<file path="src/rtl/serial_add_ctrl.sv">
// Byte-serial multi-precision add/subtract controller: one 8-bit adder slice
// is reused LSB-first, with the byte carry registered between passes.
module serial_add_ctrl #(
    parameter  int NBYTES = 4,
    localparam int W      = 8 * NBYTES,
    localparam int IDXW   = (NBYTES > 1) ? $clog2(NBYTES) : 1
) (
    input  logic         clk,
    input  logic         rst,
    input  logic         in_valid,
    output logic         in_ready,
    input  logic [W-1:0] a,
    input  logic [W-1:0] b,
    input  logic         sub,
    input  logic         cin,
    output logic         out_valid,
    input  logic         out_ready,
    output logic [W-1:0] sum,
    output logic         cout,
    output logic         ovf
);

    typedef enum logic [1:0] {IDLE, RUN, DONE} state_t;

    state_t            state_q;
    logic [IDXW-1:0]   idx_q;
    logic              c_q;
    logic [W-1:0]      a_q;
    logic [W-1:0]      b_q;
    logic              sub_q;
    logic [W-1:0]      sum_q;
    logic              cout_q;
    logic              ovf_q;
    logic              in_ready_q;
    logic              out_valid_q;

    logic [7:0]        a_byte;
    logic [7:0]        b_byte;
    logic [7:0]        low7;
    logic [8:0]        full;
    logic              byte_ovf;
    logic              last_byte;

    // Adder slice: low7 exposes the carry into bit 7 for signed overflow.
    always_comb begin
        a_byte    = a_q[idx_q*8 +: 8];
        b_byte    = b_q[idx_q*8 +: 8] ^ {8{sub_q}};
        low7      = {1'b0, a_byte[6:0]} + {1'b0, b_byte[6:0]} + {7'd0, c_q};
        full      = {1'b0, a_byte} + {1'b0, b_byte} + {8'd0, c_q};
        byte_ovf  = low7[7] ^ full[8];
        last_byte = (idx_q == IDXW'(NBYTES - 1));
    end

    always_ff @(posedge clk) begin
        if (rst) begin
            // NOTE: operand registers are left out of reset; they are always
            // loaded at accept before being read, so resetting them buys nothing.
            state_q     <= IDLE;
            idx_q       <= '0;
            c_q         <= 1'b0;
            sum_q       <= '0;
            cout_q      <= 1'b0;
            ovf_q       <= 1'b0;
            out_valid_q <= 1'b0;
            in_ready_q  <= 1'b1;
        end else begin
            case (state_q)
                IDLE: begin
                    if (in_valid) begin
                        a_q        <= a;
                        b_q        <= b;
                        sub_q      <= sub;
                        c_q        <= cin ^ sub;
                        idx_q      <= '0;
                        sum_q      <= '0;
                        in_ready_q <= 1'b0;
                        state_q    <= RUN;
                    end
                end
                RUN: begin
                    sum_q[idx_q*8 +: 8] <= full[7:0];
                    c_q                 <= full[8];
                    if (last_byte) begin
                        cout_q      <= full[8];
                        ovf_q       <= byte_ovf;
                        out_valid_q <= 1'b1;
                        state_q     <= DONE;
                    end else begin
                        idx_q <= idx_q + IDXW'(1);
                    end
                end
                DONE: begin
                    if (out_ready) begin
                        out_valid_q <= 1'b0;
                        in_ready_q  <= 1'b1;
                        state_q     <= IDLE;
                    end
                end
                default: begin
                    state_q     <= IDLE;
                    out_valid_q <= 1'b0;
                    in_ready_q  <= 1'b1;
                end
            endcase
        end
    end

    assign in_ready  = in_ready_q;
    assign out_valid = out_valid_q;
    assign sum       = sum_q;
    assign cout      = cout_q;
    assign ovf       = ovf_q;

endmodule

</file>
<file path="config.mk">
export PLATFORM = asap7
export DESIGN_NAME = serial_add_ctrl
export DESIGN_NICKNAME = d
export VERILOG_FILES = /design/src/rtl/serial_add_ctrl.sv
export SDC_FILE = /design/constraint.sdc
export NUM_CORES = 1
export LEC_CHECK = 0
export ABC_AREA = 1
export ABC_CLOCK_PERIOD_IN_PS = 1090
export BUFFER_PORTS_ARGS = -buffer_cell BUFx2_ASAP7_75t_R
export CORE_ASPECT_RATIO = 1.5
export CORE_MARGIN = 1
export CORE_UTILIZATION = 46
export CORNER = BC
export DETAILED_ROUTE_END_ITERATION = 10
export PLACE_DENSITY = 0.68
export SYNTH_ARGS = -nofsm -noshare
export SYNTH_HDL_FRONTEND = slang
export SYNTH_SLANG_ARGS = --single-unit
</file>
<file path="constraint.sdc">
# times in ps, capacitances in fF
create_clock -name clk -period 1090 [get_ports clk]
set_clock_uncertainty 20 [all_clocks]
set_input_delay 109 -clock clk [delete_from_list [all_inputs] [get_ports clk]]
set_output_delay 109 -clock clk [all_outputs]
set_load 2 [all_outputs]
</file>
* Word level (Yosys, flattened, before mapping)
Cells that the tools add are included.
W data, S select, Z words.
** Word-level totals
- Flip-flop bits (word level) :: 106
- Output and inout bits :: 36
- Logic and storage cells :: 61
** Cells by class
- Shift-type cells :: 4
- Reduce and logical (&&, ||, !) cells :: 9
- Bitwise gates (word level) :: 6
- $add $sub $neg :: 6
- Mux-type cells :: 18
- Equality and inequality tests :: 7
** Operators by type and width (number)
- $pmux W32 S2 :: 1
- $shiftx A32 B6 Y8 :: 2
- $neg A5 Y34 :: 1
- $shift A8 B34 Y32 const A :: 1
- $shiftx A8 B34 Y32 :: 1
- $bwmux W32 :: 1
- $mux W32 :: 1
- $reduce_and A3 Y1 :: 5
- $mux W2 :: 5
- $add A8 B8 Y9 :: 1
- $add A9 B1 Y9 :: 1
- $add A7 B7 Y8 :: 1
- $add A8 B1 Y8 :: 1
- $ne A2 B2 Y1 const B :: 4
- $xor A8 B8 Y8 :: 1
- $pmux W1 S3 :: 2
- $pmux W2 S3 :: 1
- $mux W1 :: 5
- $eq A2 B2 Y1 const B :: 2
- $pmux W2 S2 :: 1
- $reduce_and A2 Y1 :: 2
- $not A1 Y1 :: 3
- $add A2 B1 Y2 const B :: 1
- $eq A2 B1 Y1 const B :: 1
- other kinds (4) :: 5

* Depth between registers and ports, before layout
Gate-level depths: netlist (run 1).
- Depth after elaboration :: 7
- Depth in mapped cells :: 17
- Depth with buffers taken out :: 14

* Worst setup path after synthesis (run 1)
OpenSTA, ideal clock, no wires.
- Path kind :: register to register
- Start point :: reg idx_q[1]
- End point :: reg ovf_q, in the netlist ovf
- Stages on the path, launching flop included :: 17
- Library setup time :: 15.4 ps
- Data required time :: 1054.6 ps
- Period minus slack after synthesis :: 369.7 ps
- Data arrival time :: 334.3 ps
- Slack :: 720.3 ps
- Path through :: DFFHQNx1 -> BUFx12f -> INVx4 -> BUFx12f -> BUFx2 -> OA211x2 -> AO221x1 -> XOR2x2 -> FAx1 -> INVx1 -> FAx1 -> INVx1 -> NOR3x1 -> AOI21x1 -> OAI21x1 -> XNOR2x1 -> AOI21x1
** On the way
- Longest elaborated chain between the ends :: 5
- Elaborated cells on any way between the ends :: 10
- Those cells by class :: add/sub: 4; eq/ne: 1; shift: 2; bitwise: 2; reduce/logical: 1
** RTL lines
- start, declared :: RTL line 26 : logic [IDXW-1:0] idx_q;
- start signal, assigned :: RTL line 89 : idx_q <= idx_q + IDXW'(1);
- $shiftx A32 B6 Y8 :: RTL line 47 : b_byte = b_q[idx_q*8 +: 8] ^ {8{sub_q}};
- $xor A8 B8 Y8 :: RTL line 47
- $add A8 B8 Y9 / $add A7 B7 Y8 (equally long branches) :: RTL line 49, 48
- $add A9 B1 Y9 / $add A8 B1 Y8 (equally long branches) :: RTL line 49, 48
- $xor A1 B1 Y1 :: RTL line 50 : byte_ovf = low7[7] ^ full[8];
- end signal, assigned :: RTL line 85 : ovf_q <= byte_ovf;
- end, declared :: RTL line 33 : logic ovf_q;
Several ways; a longest one is shown, not always the timed one.
A chain may end at the register's enable or synchronous reset.

* Worst setup path in the final report (run 1)
- Start point :: reg idx_q[1]
- End point :: reg sum_q[6], in the netlist sum[6]
** On the way
- Longest elaborated chain between the ends :: 7
- Elaborated cells on any way between the ends :: 10
- Those cells by class :: add/sub: 3; shift: 4; mux: 2; bitwise: 1
** RTL lines
- $shiftx A32 B6 Y8 :: RTL line 47
- $xor A8 B8 Y8 :: RTL line 47
- $add A8 B8 Y9 :: RTL line 49 : full = {1'b0, a_byte} + {1'b0, b_byte} + {8'd0, c_q};
- $add A9 B1 Y9 :: RTL line 49
- $shiftx A8 B34 Y32 :: RTL line 81 : sum_q[idx_q*8 +: 8] <= full[7:0];
- $bwmux W32 (*) :: RTL line 81
- $pmux W32 S2 (*) :: RTL line 67 : case (state_q)
- end signal, assigned by index :: RTL line 81
- end, declared :: RTL line 31 : logic [W-1:0] sum_q;
Every way passes the cells marked *; elsewhere a longest branch is shown, timed or not.

==> results.txt, run 1 <==
Area Growth Syn to Fin: 10.82%
cell depth of the worst flop-to-flop path: 14
drt initial violations: 80
syn_area_per_cell: 0.1220 um2
Relative slew margins: 39.09%
setup bufs post-CTS: 0
setup TNS: 0 ps
clock buffer count from CTS: 9
post-synthesis simple-gate area fraction: 24.90%
Total Wirelength: 1.674 mm
Clock Power Share: 18.9%
CTS tree: built
Worst-Margin Slew: 194.9 ps
outcome: complete, no violations
CTS H-tree depth: 3
port bufs: 105
final worst path period need: 497.0 ps
Yosys top cell by area: DFFHQNx1
XOR/XNOR Fraction of Synth Area: 0.9493%
Syn Nets: 777
CTS max path bufs: 2
Pre-Repair DR Iteration Count: 2
worst path cell trace: INVx4 > NOR2x1 > AO221x1 > XOR2x2 > FAx1 > INVx1 > FAx1 > INVx1 > NOR3x1 > NAND2x1 > NAND2x1 > AOI21x1 > OAI21x1 > AOI21x1
largest family of logic cells by synthesized area: compound AO/OA/AOI/OAI gates
commonest non-fill, non-tap cell in the layout: INVx1
post-DP HPWL: 1.337 mm
post-synthesis compound-gate area fraction: 26.82%
RSZ-0062 raised after global routing: no
Final Wtd Congestion: 0.5813
CP endpoint kind: flop
Detail Route Antenna Nets: 0
share of cells above drive strength 1: 25.41%
WHS Path Cells: 1
Hold Buf Count CTS: 0
CTS clk-pin slew, worst paths: 25 ps
Avg WL per Cell: 1.834 um
core box area: 183.2 um2
Sw Share: 38.67%
Skew-Pair Late Insertion Delay: 51 ps
Die Span Y: 18.75 um
top cell type's share of synthesized area: 35.94%
Fmax achieved: 2.012 GHz
Total Routing Usage GR: 8.454%
WS Path Type: flop to flop
period utilization: 45.60%
DRC: 0
Mapped Area: 86.01 um2
number of global-route vias before repair: 5,784
CTS-repair resized insts: 0
Antenna Cells: 0
Gate Count Post-Synth: 705
internal cell power: 272.4 uW
fin. max-slew vios: 0
Seq/Total Area, Yosys: 35.94%
sequential cell area: 30.91 um2
worst path required time: 1108 ps
PD cells: 4661 mW/mm2
Num Clock Sinks: 106
Fin. Hold Viols: 0
Arr. time, crit path: 515 ps
Final Hold Slack: 15.52 ps
Synthesis Warnings: 1
first-pass GRT wire length: 2.687 mm
maximum vdd ir drop: 1.481 mV
slowest CP cell: DFFHQNx1
Chip Width: 13.16 um
Final nets: 858
worst min path class: flop to flop
via count: 5,775
startpoint types: flop
commonest non-fill, non-tap cells in the layout: 111 x INVx1, 106 x DFFHQNx1, 106 x BUFx2
largest cells by area after synthesis: DFFHQNx1 36%, NAND2x1 9.4%, AOI21x1 6.8%
delay-heaviest family, CP: flip-flops
Leak: 56.74 nW
Max-cap violations: 0
initial core utilization: 46.94%
adder-cell share of the synthesized area: 0.4747%
# rows: 61
slowest stage delay, CP: 110 ps
Buf/Inv on CP: 3
NetSw: 171.8 uW
area of the multi-input gates: 45.77 um2
vias per inst: 6.325
Logic pwr share: 38.3%
DIE AREA: 246.8 um2
critical path fanouts, max: 20
I/O Pins: 106
Levels on crit path: 14
Filler cells: 1,016
synthesis-stage register bit count: 106
Reg power frac: 42.7%
GR Overflow Total: 0
pin count of the biggest net entering global routing: 69
clock root buffer master: BUFx4
final setup fails: 0
Netlist cell types: 32
[worst register-to-register path, stage by stage (launching register included)]
cell	delay (ps)
DFFHQNx1	110
INVx4	61
NOR2x1	70
AO221x1	40
XOR2x2	26
FAx1	16
INVx1	19
FAx1	22
INVx1	18
NOR3x1	19
NAND2x1	14
NAND2x1	9
AOI21x1	21
OAI21x1	10
AOI21x1	10
[power by group through the flow]
stage	Clock (mW)	Sequential (mW)	Combinational, mW
2_1_floorplan	0	0.192	0.153
3_3_place_gp	0	0.196	0.168
3_5_place_dp	0	0.196	0.170
4_1_cts	0.0849	0.190	0.170
5_1_grt	0.0886	0.191	0.178
6_report	0.0841	0.190	0.170
[path summary, 6_finish.rpt]
check | startpoint | endpoint | slack, ps
worst max-delay path | idx_q[1]$_SDFFE_PP0P_ | sum[6]$_SDFFE_PP0P_ | 593
worst min-delay path | sum[29]$_SDFFE_PP0P_ | sum[29]$_SDFFE_PP0P_ | 16
worst min register to register | sum[29]$_SDFFE_PP0P_ | sum[29]$_SDFFE_PP0P_ | 16
worst max register to register | idx_q[1]$_SDFFE_PP0P_ | sum[6]$_SDFFE_PP0P_ | 593
[sequential cells by signal, indices dropped and copies added, names as in the netlist]
name,flops
a_q,32
b_q,32
c_q,1
cout,1
idx_q,2
in_ready,1
out_valid,1
ovf,1
state_q,2
sub_q,1
sum,32
[layer usage]
layer  wire [um]  part of all wire (%)  global-route usage [%]  vias up
M7             0                     0                       0        -
M6             0                     0                       0        0
M5            59                   3.5                   2.396        0
M4            82                   4.9                   2.127       55
M3           913                    55                   19.30      206
M2           618                    37                   16.98     3081
M1             -                     -                       -     2433
[final cells by class]
class,instances,share of cell area (%)
Sequential cell,106,32.43
Tap cell,122,3.733
Inverter,118,5.584
Clock buffer,12,1.407
Timing Repair Buffer,109,8.398
Clock inverter,4,0.4283
Multi-Input combinational cell,442,48.02
[kinds of logic after synthesis]
kind of cell,after synthesis
flops,106
simple gates,226
xor+xnor,5
buf+inv,157
fa+ha+maj,2
compound gates,209
[metrics by stage]
step / cells / cell area [um2] / power, mW / utilization (%) / setup WS (ps)
final: 913 / 95.31 / 0.4442 / 52.02 / 593.0
after global routing: 913 / 95.31 / 0.4580 / 52.02 / 573.1
after CTS: 913 / 95.31 / 0.4454 / 52.02 / 596.3
after detailed placement: 897 / 93.56 / 0.3658 / 51.07 / 600.5
after global placement: 897 / 93.56 / 0.3642 / 51.07 / 602.3
after floorplan: 705 / 86.01 / 0.3455 / - / 720.3
[synthesized netlist by cell type]
cell type and instances:
AOI21x1 50, XNOR2x2 1, NOR2x1 39, INVx2 5, XNOR2x1 1, INVx4 2, AO221x1 1, AND2x2 25
INVx1 111, AO32x1 11, BUFx12f 5, DFFHQNx1 106, BUFx2 29, AND3x1 46, AOI221x1 1, NOR2x2 4
NAND3x1 14, BUFx4f 1, FAx1 2, XOR2x2 3, OAI21x1 48, OA21x2 30, BUFx3 1, NAND2x1 92
OAI22x1 5, AOI22x1 8, NOR3x1 3, NAND2x2 3, OA211x2 2, AO21x1 51, AOI211x1 2, BUFx6f 3
Note: power is estimated with default switching activity, not from simulation.
==> run 2, diff against run 1 <==
--- a/config.mk
+++ b/config.mk
@@ -5,8 +5,8 @@
 export SDC_FILE = /design/constraint.sdc
 export NUM_CORES = 1
 export LEC_CHECK = 0
-export ABC_AREA = 1
-export ABC_CLOCK_PERIOD_IN_PS = 1090
+export ABC_AREA = 0
+export ABC_CLOCK_PERIOD_IN_PS = 510
 export BUFFER_PORTS_ARGS = -buffer_cell BUFx2_ASAP7_75t_R
 export CORE_ASPECT_RATIO = 1.5
 export CORE_MARGIN = 1
==> constraint.sdc (replaced) <==
# times in ps, capacitances in fF
create_clock -name clk -period 510 [get_ports clk]
set_clock_uncertainty 20 [all_clocks]
set_input_delay 51 -clock clk [delete_from_list [all_inputs] [get_ports clk]]
set_output_delay 51 -clock clk [all_outputs]
set_load 2 [all_outputs]
==> results.txt, run 2 <==
post-DP HPWL: 1.305 mm
drt initial violations: 133
Skew-Pair Late Insertion Delay: 52 ps
CTS clk-pin slew, worst paths: 24 ps
Relative slew margins: 50.63%
Die Span Y: 18.55 um
Num Clock Sinks: 106
share of cells above drive strength 1: 40.74%
Final WS setup: 114.1 ps
Antenna Cells: 0
worst min path class: input pin to flop
area post-placement: 92.98 um2
final worst path period need: 395.9 ps
synthesis-stage register bit count: 106
cell area after layout: 101.4 um2
fin. max-slew vios: 0
Hold Buf Count CTS: 66
Buf/Inv on CP: 2
Detail Route Antenna Nets: 0
WS Path Type: flop to flop
Netlist cell types: 39
pin count of the biggest net entering global routing: 51
Filler cells: 950
Fmax achieved: 2.526 GHz
ys flop type: DFFHQNx1
final setup fails: 0
via count: 6,051
first-pass GRT wire length: 2.689 mm
worst path cell trace: INVx2 > BUFx3 > AO211x2 > AO211x2 > AO221x1 > AOI221x1 > AO33x2 > AO21x1 > XOR2x2 > OA211x2
Gate Count Post-Synth: 644
asr flop ratio synth: 0%
post-placement setup slack: 116.9 ps
Leak: 60.21 nW
outcome: complete, no violations
Layout Cells excl Fill: 937
Synthesis Warnings: 1
maximum vdd ir drop: 4.739 mV
initial core utilization: 46.55%
Worst-Margin Slew: 158.0 ps
Final Hold Slack: 1.783 ps
GR Overflow Total: 0
clock buffer count from CTS: 9
top cell type's share of synthesized area: 36.78%
placed cells: 839
Final nets: 882
Fin. Hold Viols: 0
Chip Width: 13.04 um
port bufs: 105
RSZ-0062 raised after global routing: no
clock root buffer master: BUFx4
Syn Nets: 716
CP endpoint kind: flop
Area Growth Syn to Fin: 20.66%
CTS-repair resized insts: 0
syn_area_per_cell: 0.1305 um2
Seq/Total Area, Yosys: 36.78%
Post-synth top cells: 106 x DFFHQNx1, 83 x NOR2x1, 82 x AO21x1
setup bufs post-CTS: 0
Yosys top cell by area: DFFHQNx1
I/O Pins: 106
Mapped Area: 84.04 um2
PD cells: 10,630 mW/mm2
Total Routing Usage GR: 8.622%
CP dominant cell by count: AO211x2
DIE AREA: 241.9 um2
CTS H-tree depth: 3
Final Wtd Congestion: 0.5650
delay-heaviest family, CP: compound AO/OA/AOI/OAI gates
number of global-route vias before repair: 5,894
most common cell in the synthesized netlist: DFFHQNx1
largest cells by area after synthesis: DFFHQNx1 37%, NOR2x1 8.6%, AO21x1 8.5%
# rows: 61
Max-cap violations: 0
Power, Total: 1.078 mW
CTS tree: built
critical path fanouts, max: 27
commonest non-fill, non-tap cell in the layout: BUFx2
worst path required time: 534 ps
Avg WL per Cell: 1.816 um
core box area: 180.5 um2
slowest CP cell: DFFHQNx1
CTS max path bufs: 2
vias per inst: 6.458
post-layout util: 56.17%
DRC: 0
startpoint types: flop
slowest stage delay, CP: 79 ps
R2R setup slack: 114 ps
Arr. time, crit path: 419 ps
commonest non-fill, non-tap cells in the layout: 187 x BUFx2, 106 x DFFHQNx1, 83 x NOR2x1
period utilization: 77.63%
Pre-Repair DR Iteration Count: 4
setup TNS: 0 ps
Total Wirelength: 1.702 mm
-- run 2: per-layer routing --
layer | wire, um | track usage (%) | up-vias
M1 | - | - | 2534
M2 | 595 | 16.57 | 3207
M3 | 932 | 19.49 | 237
M4 | 106 | 2.461 | 73
M5 | 68 | 3.135 | 0
M6 | 0 | 0 | 0
M7 | 0 | 0 | -
-- run 2: power by group --
part / total, mW / internal (mW) / switching [mW] / leakage, nW
logic: 0.432 / 0.218 / 0.214 / 41.2
clock network: 0.229 / 0.114 / 0.115 / 2.17
registers: 0.417 / 0.379 / 0.0384 / 16.8
total: 1.08 / 0.711 / 0.367 / 60.2
-- run 2: path summary, 6_finish.rpt --
kind | start | to | cells after the start
hold / removal | b[17] | b_q[17]$_DFFE_PP_ | 3
setup reg to reg | idx_q[0]$_SDFFE_PP0P_ | sum[23]$_SDFFE_PP0P_ | 10
setup / recovery | idx_q[0]$_SDFFE_PP0P_ | sum[23]$_SDFFE_PP0P_ | 10
hold reg to reg | in_ready$_SDFFE_PP1P_ | in_ready$_SDFFE_PP1P_ | 1
-- run 2: worst min-delay path, stage by stage --
cell	delay, ps
BUFx2	10
BUFx2	12
AO21x1	14
-- run 2: logic make-up after synthesis --
| group | Yosys count | synth area share [%] |
|---|---|---|
| buffers and inverters | 100 | 6.836 |
| DFF | 106 | 36.78 |
| adders and majority gates | 3 | 0.6419 |
| xor gates and xnor gates | 16 | 3.053 |
| and+or+nand+nor | 206 | 22.02 |
| AOI/OAI and AO/OA | 213 | 30.67 |
-- run 2: layout make-up --
class | count | area (um2) | area share (%)
clock buffer | 12 | 2.027 | 1.999
clock inverter | 4 | 0.4228 | 0.4170
inverter | 60 | 2.654 | 2.617
multi-input combinational | 438 | 47.44 | 46.79
sequential | 106 | 30.91 | 30.48
tap | 122 | 3.558 | 3.508
timing repair buffer | 195 | 14.39 | 14.19
==> run 3, diff against run 2 <==
--- a/config.mk
+++ b/config.mk
@@ -6,14 +6,14 @@
 export NUM_CORES = 1
 export LEC_CHECK = 0
 export ABC_AREA = 0
-export ABC_CLOCK_PERIOD_IN_PS = 510
+export ABC_CLOCK_PERIOD_IN_PS = 320
 export BUFFER_PORTS_ARGS = -buffer_cell BUFx2_ASAP7_75t_R
 export CORE_ASPECT_RATIO = 1.5
 export CORE_MARGIN = 1
 export CORE_UTILIZATION = 46
 export CORNER = BC
 export DETAILED_ROUTE_END_ITERATION = 10
-export PLACE_DENSITY = 0.68
+export PLACE_DENSITY = 0.71
 export SYNTH_ARGS = -nofsm -noshare
 export SYNTH_HDL_FRONTEND = slang
 export SYNTH_SLANG_ARGS = --single-unit
==> constraint.sdc (replaced) <==
# times in ps, capacitances in fF
create_clock -name clk -period 320 [get_ports clk]
set_clock_uncertainty 20 [all_clocks]
set_input_delay 32 -clock clk [delete_from_list [all_inputs] [get_ports clk]]
set_output_delay 32 -clock clk [all_outputs]
set_load 2 [all_outputs]
==> results.txt, run 3 (synthesis results as in run 2) <==
worst path cell trace: NAND2x1 > OA211x2 > AO21x1 > XNOR2x2 > FAx1 > INVx1 > AO32x1 > AO33x2 > AOI221x1 > AO33x2 > AO21x1 > XOR2x2 > OA211x2
Total Routing Usage GR: 9.429%
clock root buffer master: BUFx4
Chip Width: 13.04 um
final worst path period need: 343.5 ps
CTS clk-pin slew, worst paths: 24 ps
Crit Reg-Reg Startpoint: idx_q[0]$_SDFFE_PP0P_
first-pass GRT wire length: 2.987 mm
Relative slew margins: 70.05%
period utilization: 107.3%
core box area: 180.5 um2
failing checks: negative setup slack
cell depth of the worst flop-to-flop path: 13
commonest non-fill, non-tap cell in the layout: BUFx2
Total Wirelength: 1.848 mm
WS Path Type: flop to flop
pin count of the biggest net entering global routing: 30
startpoint types: flop
R2R setup slack: -24 ps
CTS-repair resized insts: 0
Antenna Cells: 0
Arr. time, crit path: 366 ps
DIE AREA: 241.9 um2
slowest stage delay, CP: 56 ps
Worst-Margin Slew: 95.85 ps
maximum vdd ir drop: 6.197 mV
placed cells: 883
Skew-Pair Late Insertion Delay: 51 ps
final setup fails: 18
share of cells above drive strength 1: 50.72%
WHS Path Cells: 5
Leak: 68.47 nW
outcome: finished, violations left
post-DP HPWL: 1.324 mm
Fin. Hold Viols: 0
DRC: 0
worst min path class: input pin to flop
drt initial violations: 106
Num Clock Sinks: 106
Detail Route Antenna Nets: 0
PD cells: 15,840 mW/mm2
Power, Total: 1.798 mW
CP endpoint kind: flop
Avg WL per Cell: 1.683 um
Die Span Y: 18.55 um
RSZ-0062 raised after global routing: yes
fin. max-slew vios: 0
CTS H-tree depth: 3
vias per inst: 6.243
Layout Cells excl Fill: 1,098
slowest CP cell: DFFHQNx2
R2R Path End: sum[23]$_SDFFE_PP0P_
Pre-Repair DR Iteration Count: 4
setup TNS: -283.4 ps
Min-Delay Endpoint: in_ready$_SDFFE_PP1P_
post-layout util: 62.86%
Max-cap violations: 0
GR Overflow Total: 0
CTS max path bufs: 2
Fmax achieved: 2.911 GHz
number of global-route vias before repair: 6,657
Area Growth Syn to Fin: 35.05%
Final Wtd Congestion: 0.5989
hold wc startpoint: out_ready
Filler cells: 861
CTS tree: built
commonest non-fill, non-tap cells in the layout: 305 x BUFx2, 105 x DFFHQNx1, 83 x NOR2x1
worst path required time: 342 ps
port bufs: 105
sequential cell area: 30.92 um2
Final WS setup: -23.51 ps
# rows: 61
critical path fanouts, max: 7
clock buffer count from CTS: 9
area of the multi-input gates: 47.46 um2
initial core utilization: 46.55%
via count: 6,855
Final nets: 1,044
I/O Pins: 106
[run 3: power by group]
group          internal (mW)  switching (mW)  leakage, nW
Sequential             0.604          0.0591         16.9
Combinational          0.467           0.381         50.2
Clock                  0.120           0.167         1.38
Total                   1.19           0.607         68.5
[run 3: repair_timing]
| item | in CTS | in global routing |
|---|---|---|
| setup endpoints to repair | 18 | 25 |
| pin swaps | 2 | 0 |
| setup buffers | 0 | 1 |
| hold endpoints to repair | 71 | 11 |
| hold buffers | 180 | 19 |
[run 3: worst max-delay path by stage]
| stage | cells after the start | from | slack (ps) | to |
|---|---|---|---|---|
| finish | 13 | idx_q[0]$_SDFFE_PP0P_ | -24 | sum[23]$_SDFFE_PP0P_ |
| global placement | 13 | idx_q[0]$_SDFFE_PP0P_ | -22 | sum[23]$_SDFFE_PP0P_ |
| floorplan | 15 | idx_q[0]$_SDFFE_PP0P_ | -54 | sum[23]$_SDFFE_PP0P_ |
| CTS | 13 | idx_q[0]$_SDFFE_PP0P_ | -21 | sum[23]$_SDFFE_PP0P_ |
| global route | 13 | idx_q[0]$_SDFFE_PP0P_ | -32 | sum[31]$_SDFFE_PP0P_ |
| detailed placement | 13 | idx_q[0]$_SDFFE_PP0P_ | -24 | sum[23]$_SDFFE_PP0P_ |
[run 3: area by class of cell]
| type | count | area share, % |
|---|---|---|
| Timing Repair Buffer | 357 | 23.77 |
| Clock buffer | 12 | 1.285 |
| Clock inverter | 3 | 0.4111 |
| Sequential cell | 106 | 27.25 |
| Multi-Input combinational cell | 438 | 41.82 |
| Tap cell | 122 | 3.135 |
| Inverter | 60 | 2.338 |
[run 3: critical path: cells and delay by family, from the launching register on]
family	cells	cell delay [ps]
fa+ha+maj	1	15
simple gates	1	11
buf+inv	1	17
compound gates	8	160
flops	1	56
xor+xnor	2	55
[run 3: per-stage QoR]
step / instance area, um2 / hold WS [ps] / worst slack (ps)
after floorplan: 84.21 / 14.09 / -53.52
after global placement: 96.97 / 14.94 / -21.84
after detailed placement: 96.97 / 16.25 / -23.74
after CTS: 112.0 / -27.68 / -20.58
after global routing: 113.5 / 0.8180 / -32.38
final: 113.5 / 3.124 / -23.51
[run 3: metal layers]
| metal | wire, um | part of all wire, % | track usage [%] | vias up |
|---|---|---|---|---|
| M1 | - | - | - | 2858 |
| M3 | 1003 | 54 | 21.03 | 304 |
| M6 | 0 | 0 | 0 | 0 |
| M2 | 648 | 35 | 18.89 | 3629 |
| M4 | 125 | 6.8 | 2.528 | 64 |
| M7 | 0 | 0 | 0 | - |
| M5 | 70 | 3.8 | 3.118 | 0 |
